### src/rtl/muldiv_pkg.sv
// ============================================================================
// Module      : muldiv_pkg
// Description : Shared op encodings, sequencer states and width default for
//               the MIPS mult/div sequencer.
// Revision    : 1.0 - initial release
// ============================================================================
`default_nettype none

package muldiv_pkg;

  localparam int WIDTH_DEF = 32;

  localparam logic [1:0] OP_MULT  = 2'b00;
  localparam logic [1:0] OP_MULTU = 2'b01;
  localparam logic [1:0] OP_DIV   = 2'b10;
  localparam logic [1:0] OP_DIVU  = 2'b11;

  typedef enum logic [1:0] {
    IDLE = 2'd0,
    RUN  = 2'd1,
    DONE = 2'd2
  } state_t;

endpackage

`default_nettype wire

### src/rtl/muldiv_iter_dp.sv
// ============================================================================
// Module      : muldiv_iter_dp
// Description : Iterative datapath: shift-add multiply, restoring divide and
//               final sign correction of the {Hi, Lo} result.
// Revision    : 1.0 - initial release
// ============================================================================
`default_nettype none

module muldiv_iter_dp
  import muldiv_pkg::*;
#(
  parameter int WIDTH = WIDTH_DEF
) (
  input  logic               CLK,
  input  logic               RST,
  input  logic               load,
  input  logic               step,
  input  logic [1:0]         opIn,
  input  logic [WIDTH-1:0]   srcA,
  input  logic [WIDTH-1:0]   srcB,
  output logic [2*WIDTH-1:0] result,
  output logic               divZero
);

  logic             w_signed;
  logic             w_isDiv;
  logic [WIDTH-1:0] w_magA;
  logic [WIDTH-1:0] w_magB;

  // r_mcand holds the multiplicand (mult) or divisor (div) magnitude;
  // r_hi/r_lo hold product halves (mult) or remainder/quotient (div).
  logic [WIDTH-1:0] r_mcand;
  logic [WIDTH:0]   r_hi;
  logic [WIDTH-1:0] r_lo;
  logic             r_isDiv;
  logic             r_negQ;
  logic             r_negR;
  logic             r_divZero;

  logic [WIDTH:0]     w_addSum;
  logic [WIDTH:0]     w_mulT;
  logic [WIDTH:0]     w_shifted;
  logic [WIDTH:0]     w_diff;
  logic [WIDTH:0]     w_hiNext;
  logic [WIDTH-1:0]   w_loNext;
  logic [2*WIDTH-1:0] w_prodMag;
  logic [WIDTH-1:0]   w_quo;
  logic [WIDTH-1:0]   w_rem;

  assign w_isDiv  = opIn[1];
  assign w_signed = ~opIn[0];
  assign w_magA   = (w_signed && srcA[WIDTH-1]) ? -srcA : srcA;
  assign w_magB   = (w_signed && srcB[WIDTH-1]) ? -srcB : srcB;

  always_ff @(posedge CLK) begin
    if (RST) begin
      r_mcand   <= '0;
      r_hi      <= '0;
      r_lo      <= '0;
      r_isDiv   <= 1'b0;
      r_negQ    <= 1'b0;
      r_negR    <= 1'b0;
      r_divZero <= 1'b0;
    end else if (load) begin
      r_mcand   <= w_isDiv ? w_magB : w_magA;
      r_lo      <= w_isDiv ? w_magA : w_magB;
      r_hi      <= '0;
      r_isDiv   <= w_isDiv;
      r_negQ    <= w_signed & (srcA[WIDTH-1] ^ srcB[WIDTH-1]);
      r_negR    <= w_signed & srcA[WIDTH-1];
      r_divZero <= w_isDiv & (srcB == '0);
    end else if (step) begin
      r_hi <= w_hiNext;
      r_lo <= w_loNext;
    end
  end

  always_comb begin
    w_addSum  = r_hi + {1'b0, r_mcand};
    w_mulT    = r_lo[0] ? w_addSum : r_hi;
    w_shifted = {r_hi[WIDTH-1:0], r_lo[WIDTH-1]};
    w_diff    = w_shifted - {1'b0, r_mcand};
    w_hiNext  = '0;
    w_loNext  = '0;
    if (r_isDiv) begin
      // Borrow out of the trial subtract means the divisor did not fit.
      if (!w_diff[WIDTH]) begin
        w_hiNext = w_diff;
        w_loNext = {r_lo[WIDTH-2:0], 1'b1};
      end else begin
        w_hiNext = w_shifted;
        w_loNext = {r_lo[WIDTH-2:0], 1'b0};
      end
    end else begin
      w_hiNext = {1'b0, w_mulT[WIDTH:1]};
      w_loNext = {w_mulT[0], r_lo[WIDTH-1:1]};
    end
  end

  // With a zero divisor the remainder ends as |dividend|, so the remainder
  // sign fix restores the raw dividend for Hi.
  always_comb begin
    w_prodMag = {w_hiNext[WIDTH-1:0], w_loNext};
    w_quo     = w_loNext;
    w_rem     = w_hiNext[WIDTH-1:0];
    result    = '0;
    if (!r_isDiv) begin
      result = r_negQ ? -w_prodMag : w_prodMag;
    end else begin
      result[WIDTH-1:0]       = r_divZero ? '1 : (r_negQ ? -w_quo : w_quo);
      result[2*WIDTH-1:WIDTH] = r_negR ? -w_rem : w_rem;
    end
  end

  assign divZero = r_divZero;

endmodule

`default_nettype wire

### src/rtl/muldiv_seq_ctrl.sv
// ============================================================================
// Module      : muldiv_seq_ctrl
// Description : E-stage mult/div sequencer: stalls the pipe while iterating,
//               then pulses the Lo/Hi write toward the E/M register.
// Revision    : 1.0 - initial release
// ============================================================================
`default_nettype none

module muldiv_seq_ctrl
  import muldiv_pkg::*;
#(
  parameter int WIDTH = WIDTH_DEF
) (
  input  logic               CLK,
  input  logic               RST,
  input  logic               StartE,
  input  logic [1:0]         OpE,
  input  logic [WIDTH-1:0]   SrcAE,
  input  logic [WIDTH-1:0]   SrcBE,
  input  logic               FlushE,
  output logic               StallE,
  output logic               WriteLoHiE,
  output logic [2*WIDTH-1:0] loHi_dataE,
  output logic               DivZeroE
);

  localparam int CNT_W = $clog2(WIDTH) + 1;

  state_t             r_state;
  state_t             w_stateNext;
  logic [CNT_W-1:0]   r_count;
  logic               w_load;
  logic               w_step;
  logic               w_final;
  logic [2*WIDTH-1:0] w_result;
  logic               w_divZero;

  muldiv_iter_dp #(
    .WIDTH (WIDTH)
  ) u_dp (
    .CLK     (CLK),
    .RST     (RST),
    .load    (w_load),
    .step    (w_step),
    .opIn    (OpE),
    .srcA    (SrcAE),
    .srcB    (SrcBE),
    .result  (w_result),
    .divZero (w_divZero)
  );

  always_ff @(posedge CLK) begin
    if (RST) begin
      r_state <= IDLE;
      r_count <= '0;
    end else begin
      r_state <= w_stateNext;
      if (w_load) begin
        r_count <= '0;
      end else if (w_step) begin
        r_count <= r_count + CNT_W'(1);
      end
    end
  end

  // Flush takes priority over the final iteration, so a squashed op never writes.
  always_comb begin
    w_stateNext = r_state;
    StallE      = 1'b0;
    w_load      = 1'b0;
    w_step      = 1'b0;
    w_final     = 1'b0;
    case (r_state)
      IDLE: begin
        if (StartE && !FlushE) begin
          StallE      = 1'b1;
          w_load      = 1'b1;
          w_stateNext = RUN;
        end
      end
      RUN: begin
        StallE = 1'b1;
        if (FlushE) begin
          w_stateNext = IDLE;
        end else begin
          w_step = 1'b1;
          if (r_count == CNT_W'(WIDTH - 1)) begin
            w_final     = 1'b1;
            w_stateNext = DONE;
          end
        end
      end
      DONE: begin
        w_stateNext = IDLE;
      end
      default: begin
        w_stateNext = IDLE;
      end
    endcase
  end

  always_ff @(posedge CLK) begin
    if (RST) begin
      loHi_dataE <= '0;
    end else if (w_final) begin
      loHi_dataE <= w_result;
    end
  end

  assign WriteLoHiE = (r_state == DONE);
  assign DivZeroE   = (r_state == DONE) & w_divZero;

endmodule

`default_nettype wire

### config.mk
export PLATFORM = ihp-sg13g2
export DESIGN_NAME = muldiv_seq_ctrl
export DESIGN_NICKNAME = d
export VERILOG_FILES = /design/src/rtl/muldiv_pkg.sv /design/src/rtl/muldiv_iter_dp.sv /design/src/rtl/muldiv_seq_ctrl.sv
export SDC_FILE = /design/constraint.sdc
export NUM_CORES = 1
export LEC_CHECK = 0
export BUFFER_PORTS_ARGS = -buffer_cell sg13g2_buf_1
export CAP_MARGIN = 20
export CORE_MARGIN = 24
export CORE_UTILIZATION = 60
export DETAILED_ROUTE_END_ITERATION = 7
export PLACE_DENSITY = 0.86
export SLEW_MARGIN = 20
export SYNTH_ARGS = -nofsm -noshare
export SYNTH_HDL_FRONTEND = slang
export SYNTH_SLANG_ARGS = --single-unit
### constraint.sdc
create_clock -name CLK -period 3.85 [get_ports CLK]
set_input_delay 1.155 -clock CLK [delete_from_list [all_inputs] [get_ports CLK]]
set_output_delay 1.155 -clock CLK [all_outputs]
set_load 0.02 [all_outputs]
==> results of run 1 <==
path summary, 6_finish.rpt:
| path | start | depth (start not counted) | slack (ns) | to |
|---|---|---|---|---|
| max | u_dp.r_hi[11] | 19 | 0.22 | loHi_dataE[50] |
| min | loHi_dataE[60] | 2 | 0.30 | loHi_dataE[60] |
| max reg2reg | u_dp.r_hi[11] | 19 | 0.22 | loHi_dataE[50] |
| min reg2reg | loHi_dataE[60] | 2 | 0.30 | loHi_dataE[60] |
repair_timing:
item / CTS / global route
gates resized for setup: 0 / 0
endpoints found under the setup margin: 0 / 25
hold buffers: 0 / 0
setup buffers: 0 / 6
kinds of logic (layout without fill, tap and decap cells):
family	count (synthesis)	in the layout	share of synthesized area
xor gates and xnor gates	210	210	0.0928
DFF	173	173	0.258
buffers and inverters	409	535	0.105
other	1	173	0.000221
and+or+nand+nor	1198	1198	0.317
AOI/OAI and AO/OA	609	609	0.184
muxes	77	77	0.0426
per-stage QoR:
| stage | TNS, ns | util | worst slack (ns) | std cells |
|---|---|---|---|---|
| floorplan | 0 | - | 0.285 | 2849 |
| global placement | 0 | 0.629 | 0.0745 | 2907 |
| detailed placement | -0.0805 | 0.629 | -0.0410 | 2907 |
| CTS | 0 | 0.658 | 0.0572 | 2969 |
| global route | 0 | 0.660 | 0.00176 | 2975 |
| finish | 0 | 0.660 | 0.219 | 2975 |
flip-flops by register name (all words and copies together) (netlist names):
register	count
r_count	6
u_dp.divZero	1
u_dp.r_negQ	1
u_dp.r_lo	32
u_dp.r_mcand	32
u_dp.r_isDiv	1
loHi_dataE	64
r_state	2
u_dp.r_hi	33
u_dp.r_negR	1
per-layer routing:
| layer | part of all wire | vias to the layer above | global-route usage |
|---|---|---|---|
| Metal3 | 0.42 | 1508 | 0.201 |
| Metal4 | 0.12 | 39 | 0.0232 |
| Metal2 | 0.46 | 9286 | 0.330 |
| Metal1 | - | 9538 | - |
| Metal5 | 0.0030 | - | 0.000257 |
placed cells by master (no fill, tap or decap), types with 3 or more instances in the layout:
cell / instances
buf_1: 381
nor2_1: 340
nand2_1: 294
a21oi_1: 278
o21ai_1: 202
dfrbpq_1: 173
tiehi: 173
xnor2_1: 114
xor2_1: 96
nor3_1: 95
inv_1: 90
mux2_1: 76
and2_1: 75
nand3_1: 69
nand2b_1: 67
a221oi_1: 52
nor2b_1: 45
nand4_1: 41
a21o_1: 41
or2_1: 41
buf_8: 34
nor4_1: 32
a22oi_1: 27
and3_1: 17
and4_1: 17
buf_16: 16
nor4_2: 15
or4_1: 14
or3_1: 14
nand3b_1: 10
a21oi_2: 9
buf_2: 8
inv_2: 4
nor3_2: 4
nand2b_2: 3
worst reg2reg max path: cells and delay by family, from the launching register on:
| kind | cells | stage delay (ns) |
|---|---|---|
| muxes | 1 | 0.15 |
| AOI/OAI and AO/OA | 10 | 1.72 |
| buffers and inverters | 3 | 0.41 |
| and+or+nand+nor | 5 | 0.94 |
| DFF | 1 | 0.26 |
layout make-up:
type	instances	area [um^2]
tie	173	1260
timing repair buffer	392	2890
multi-input combinational	2094	20900
inverter	81	448
sequential	173	8480
clock inverter	13	70.8
clock buffer	49	1500
fill	2763	18300
power groups by stage:
stage          Combinational (mW)  Sequential [mW]  Clock (mW)
2_1_floorplan               0.798             2.52           0
3_3_place_gp                0.922             2.55           0
3_5_place_dp                0.956             2.55           0
4_1_cts                     0.964             2.53        1.90
5_1_grt                      1.09             2.53        1.98
6_report                     1.01             2.53        1.89
==> metrics.md, run 1 <==
| Metric | Value |
|---|---|
| Status | finished, violations left |
| Violated checks | max-fanout violations |
| Min Clock Period, post-route | 3.63 ns |
| FMAX | 0.275 GHz |
| Clock latency at the later pin of the worst-skew pair | 0.38 ns |
| Post-route ant nets | 0 |
| Main synth FF type | dfrbpq_1 |
| Layout area overhead | 8.26% |
| Gpl congestion | 0.595 |
| Crit end category | register |
| Share of cells above drive strength 1 | 0.0339 |
| Pint | 4.10 mW |
| Routed vias | 20400 |
| Max-slew headroom | 0.754 |
| Routed length per placed instance | 28.4 um |
| Clock buffer depth | 3 |
| Cell family with most CP delay | compound AO/OA/AOI/OAI gates |
| Final setup violation count | 0 |
| Seq cells post-synth | 173 |
| Seq pwr share | 0.466 |
| Worst Path Arrival | 3.87 ns |
| RSZ-0062 raised after global routing | no |
| Worst path max stage delay | 0.33 ns |
| First-pass GRT wire length | 129000 um |
| PwrDens | 153 nW/um^2 |
| Worst clock skew | 0.0142 ns |
| Post-Layout Inst Area | 35600 um^2 |
| Area after DPL | 33900 um^2 |
| Yosys cell types | 40 |
| CTS Root Cell | buf_8 |
| CP cell instances | buf_1 > nand2b_1 > nand2_1 > o21ai_1 > a21o_1 > a221oi_1 > buf_2 > nand3_1 > buf_4 > a221oi_1 > o21ai_1 > nand4_1 > nor2_1 > a21oi_1 > a21oi_1 > a21o_1 > a21oi_1 > mux2_1 > a21oi_1 |
| CP Data Required Time | 4.09 ns |
| Metal4 WL | 10200 um |
| I/O pin cnt | 137 |
| Hold crit path type | reg2reg |
| Most frequent cell after synthesis | nor2_1 |
| Number of buffers created by CTS | 49 |
| Combinational share of power | 0.186 |
| Die X | 282 um |
| Height of the die | 282 um |
| Vias in the first global route | 18800 |
| Peak VDD IR | 12.1 mV |
| Crit-path most repeated cell | a21oi_1 |
| Max-fanout violation count | 1 |
| Slew Viols, Final | 0 |
| CTS Sinks | 173 |
| Max-cap violations | 0 |
| Fin. Hold Viols | 0 |
| Core box area | 53900 um^2 |
| Fin crit share | 0.943 |
| Initial DRC count | 2074 |
| Sw Ratio | 0.245 |
| Syn. warnings | 1 |
| CP bufs+invs | 3 |
| Cells after Synth | 2677 |
| Routed wl Metal3 | 35400 um |
| Total GRT Usage | 0.135 |
| Worst-margin pin slew | 0.618 ns |
| P_sw | 1.33 mW |
| Initial Util | 0.609 |
| Hpwl dp | 68500 um |
| Pwr Total | 5.43 mW |
| CP Class | reg2reg |
| Nets@finish | 3034 |
| Synth area leader | dfrbpq_1 |
| Vias per cell | 6.85 |
| Seq/Total Area, Yosys | 0.258 |
| Full die area | 79500 um^2 |
| TritonRoute pass-1 iters | 5 |
| Post-synth top area share | 0.258 |
| Residual DRC count | 0 |
| Clock-pin slew on the worst setup and hold paths | 0.03 ns |
| Worst hold slack | 0.295 ns |
| LEAKAGE | 1320 nW |
| Num rows | 61 |
| # diodes | 0 |
| Crit path max fanout | 8 |
| Worst setup SP type | register |
| Drt total wl | 84400 um |
| Tapcell count | 0 |
| Initial antenna violation count | 0 |
| Pin count of the biggest net entering global routing | 17 |
| Synth cell count leaders | 340 x nor2_1, 294 x nand2_1, 278 x a21oi_1 |
| WL Metal2 | 38700 um |
| CTS tree | done |
| Clk pwr share | 0.348 |
| H-tree levels | 5 |
| Synth area leaders | dfrbpq_1 26%, a21oi_1 7.7%, nor2_1 7.5%, nand2_1 6.5%, o21ai_1 5.6% |
| Synthesized area | 32800 um^2 |
| GR Overflow Total | 0 |
| Slowest CP cell | nand4_1 |
| IO Port Bufs | 136 |
| Syn avg cell area | 12.3 um^2 |
Note: power is estimated with default switching activity, not from simulation.
==> inputs of run 2 (changes only) <==
CORE_UTILIZATION = 62   (was 60)
PLACE_DENSITY = 0.88   (was 0.86)
SLEW_MARGIN = 10   (was 20)
==> run 2 against run 1 <==
Effect of this change: the run still ends with max-fanout violations unresolved; largest power group unchanged; first-iteration DRC count up 0.14%; wire length up 0.86%; clock skew fell by 0.0028 ns; count of clock-buffer cells in the layout unchanged; final cell count increased by 0.34%.
==> metrics.md, run 2 (synthesis results as in run 1) <==
| Metric | Value |
|---|---|
| TritonRoute pass-1 iters | 5 |
| Post-route ant nets | 0 |
| Worst clock skew | 0.0115 ns |
| Crit end category | register |
| Largest register by flop count | loHi_dataE |
| Initial Util | 0.630 |
| Area after DPL | 33900 um^2 |
| RSZ-0062 raised after global routing | yes |
| Pin count of the biggest net entering global routing | 17 |
| Metal2 Track Usage GR | 0.350 |
| Height of the die | 278 um |
| WHS Path Cells | 2 |
| Final setup violation count | 0 |
| Tapcell count | 0 |
| Worst setup SP type | register |
| Drt total wl | 85200 um |
| Routed vias | 20500 |
| FF-to-FF End | loHi_dataE[59] |
| First-pass GRT wire length | 129000 um |
| Nets@finish | 3044 |
| Fin crit share | 0.952 |
| GR Util Metal3 | 0.207 |
| Final TNS setup | 0 ns |
| Fin. Hold Viols | 0 |
| Post-Layout Inst Area | 35600 um^2 |
| Most frequent cells in the layout | 389 x buf_1, 340 x nor2_1, 294 x nand2_1, 278 x a21oi_1, 202 x o21ai_1 |
| Clock buffer depth | 3 |
| Top Usage Layer GRT | Metal2 |
| Reg2reg start | u_dp.r_mcand[16] |
| Commonest non-fill, non-tap cell in the layout | buf_1 |
| FF-to-FF setup slack | 0.19 ns |
| Fillers | 2564 |
| Full die area | 77400 um^2 |
| CTS Root Cell | buf_8 |
| H-tree levels | 5 |
| GR Layer Usage Metal4 | 0.0189 |
| Worst Path Arrival | 3.89 ns |
| Slew Viols, Final | 0 |
| Max-slew headroom | 0.728 |
| Hold EP | loHi_dataE[35] |
| GR Overflow Total | 0 |
| R2R cell count | 18 |
| Vias in the first global route | 18800 |
| Pwr Total | 5.46 mW |
| Max reg flops | 64 |
| CTS tree | done |
| Worst-margin pin slew | 0.681 ns |
| Initial antenna violation count | 0 |
| Max-cap violations | 0 |
| Hpwl dp | 68100 um |
| FMAX | 0.273 GHz |
| Peak VDD IR | 9.81 mV |
| LEAKAGE | 1220 nW |
| PwrDens | 153 nW/um^2 |
| Hold path start | loHi_dataE[35] |
| Vias per cell | 6.88 |
| Max-fanout violation count | 1 |
| Share of cells above drive strength 1 | 0.0348 |
| Core box area | 52100 um^2 |
| Placed Instances | 2909 |
| Hold crit path type | reg2reg |
| Crit path max fanout | 8 |
| CTS Sinks | 173 |
| Num rows | 60 |
| Top flop regs | loHi_dataE: 64 flops, u_dp.r_hi: 33 flops |
| Status | finished, violations left |
| I/O pin cnt | 137 |
| Residual DRC count | 0 |
| CP Data Required Time | 4.07 ns |
| Clock-pin slew on the worst setup and hold paths | 0.03 ns |
| Initial DRC count | 2077 |
| # diodes | 0 |
| Routed length per placed instance | 28.5 um |
| Gpl congestion | 0.614 |
| Fin cells | 2985 |
| Number of buffers created by CTS | 49 |
| CP Class | reg2reg |
| Total GRT Usage | 0.140 |
| Layout area overhead | 8.50% |
| Clock latency at the later pin of the worst-skew pair | 0.37 ns |
| Min Clock Period, post-route | 3.66 ns |
| Die X | 278 um |
| Violated checks | max-fanout violations |
| IO Port Bufs | 136 |
## run 2: cell count changes in the layout (fill, tap and decap cells not counted)
| cell | change |
|---|---|
| buf_1 | +8 |
| buf_2 | +3 |
| buf_4 | -1 |
| nor3_1 | -1 |
| nor3_2 | +1 |
## run 2: area by class of cell
type	count	area (um^2)	share of cell area
Inverter	81	448	0.0126
Clock inverter	13	70.8	0.00199
Timing Repair Buffer	402	2960	0.0831
Tie cell	173	1260	0.0352
Sequential cell	173	8480	0.238
Multi-Input combinational cell	2094	20900	0.587
Clock buffer	49	1500	0.0422
## run 2: worst max-delay path by stage
stage                     start               end  slack [ns]  cells after the start
3_5_place_dp           SrcBE[0]  u_dp.r_mcand[31]       -0.04                     17
4_1_cts           u_dp.r_hi[10]    loHi_dataE[63]         0.1                     17
5_1_grt        u_dp.r_mcand[16]    loHi_dataE[60]       -0.05                     17
2_1_floorplan          SrcBE[0]     u_dp.r_lo[31]        0.28                     21
3_3_place_gp           SrcBE[0]  u_dp.r_mcand[31]        0.09                     17
6_report       u_dp.r_mcand[16]    loHi_dataE[59]        0.19                     18
## run 2: repair_timing
action,4_1_cts,5_1_grt
resized for setup,0,1
endpoints found under the setup margin,0,24
setup buffers,0,14
hold endpoints to repair,0,0
hold buffers,0,0
## run 2: critical path, cell delays in order (launching register included)
cell	delay [ns]
dfrbpq_1	0.30
nor2b_1	0.13
nor4_2	0.27
nand4_1	0.27
a21o_1	0.23
nand3_1	0.07
buf_2	0.11
buf_1	0.11
a221oi_1	0.09
buf_1	0.18
o21ai_1	0.24
nand4_1	0.16
buf_2	0.13
nor4_2	0.27
nand3_1	0.14
a22oi_1	0.31
nand4_1	0.22
mux2_1	0.16
a221oi_1	0.13
## run 2: through the flow
stage | hold slack, ns | setup slack, ns | util
final | 0.297 | 0.185 | 0.683
after global placement | 0.284 | 0.0882 | 0.651
after floorplan | 0.293 | 0.285 | -
after CTS | 0.296 | 0.0994 | 0.681
after global routing | 0.308 | -0.0477 | 0.683
after detailed placement | 0.288 | -0.0398 | 0.651
## run 2: report_power, final
part | switching, mW | internal (mW)
logic | 0.647 | 0.371
clock network | 0.661 | 1.24
registers | 0.0427 | 2.49
## run 2: layer usage
layer | routed length [um] | up-vias | share of wire
Metal4 | 10300 | 25 | 0.12
Metal2 | 39200 | 9359 | 0.46
Metal3 | 35500 | 1589 | 0.42
Metal5 | 134 | - | 0.0016
Metal1 | - | 9557 | -
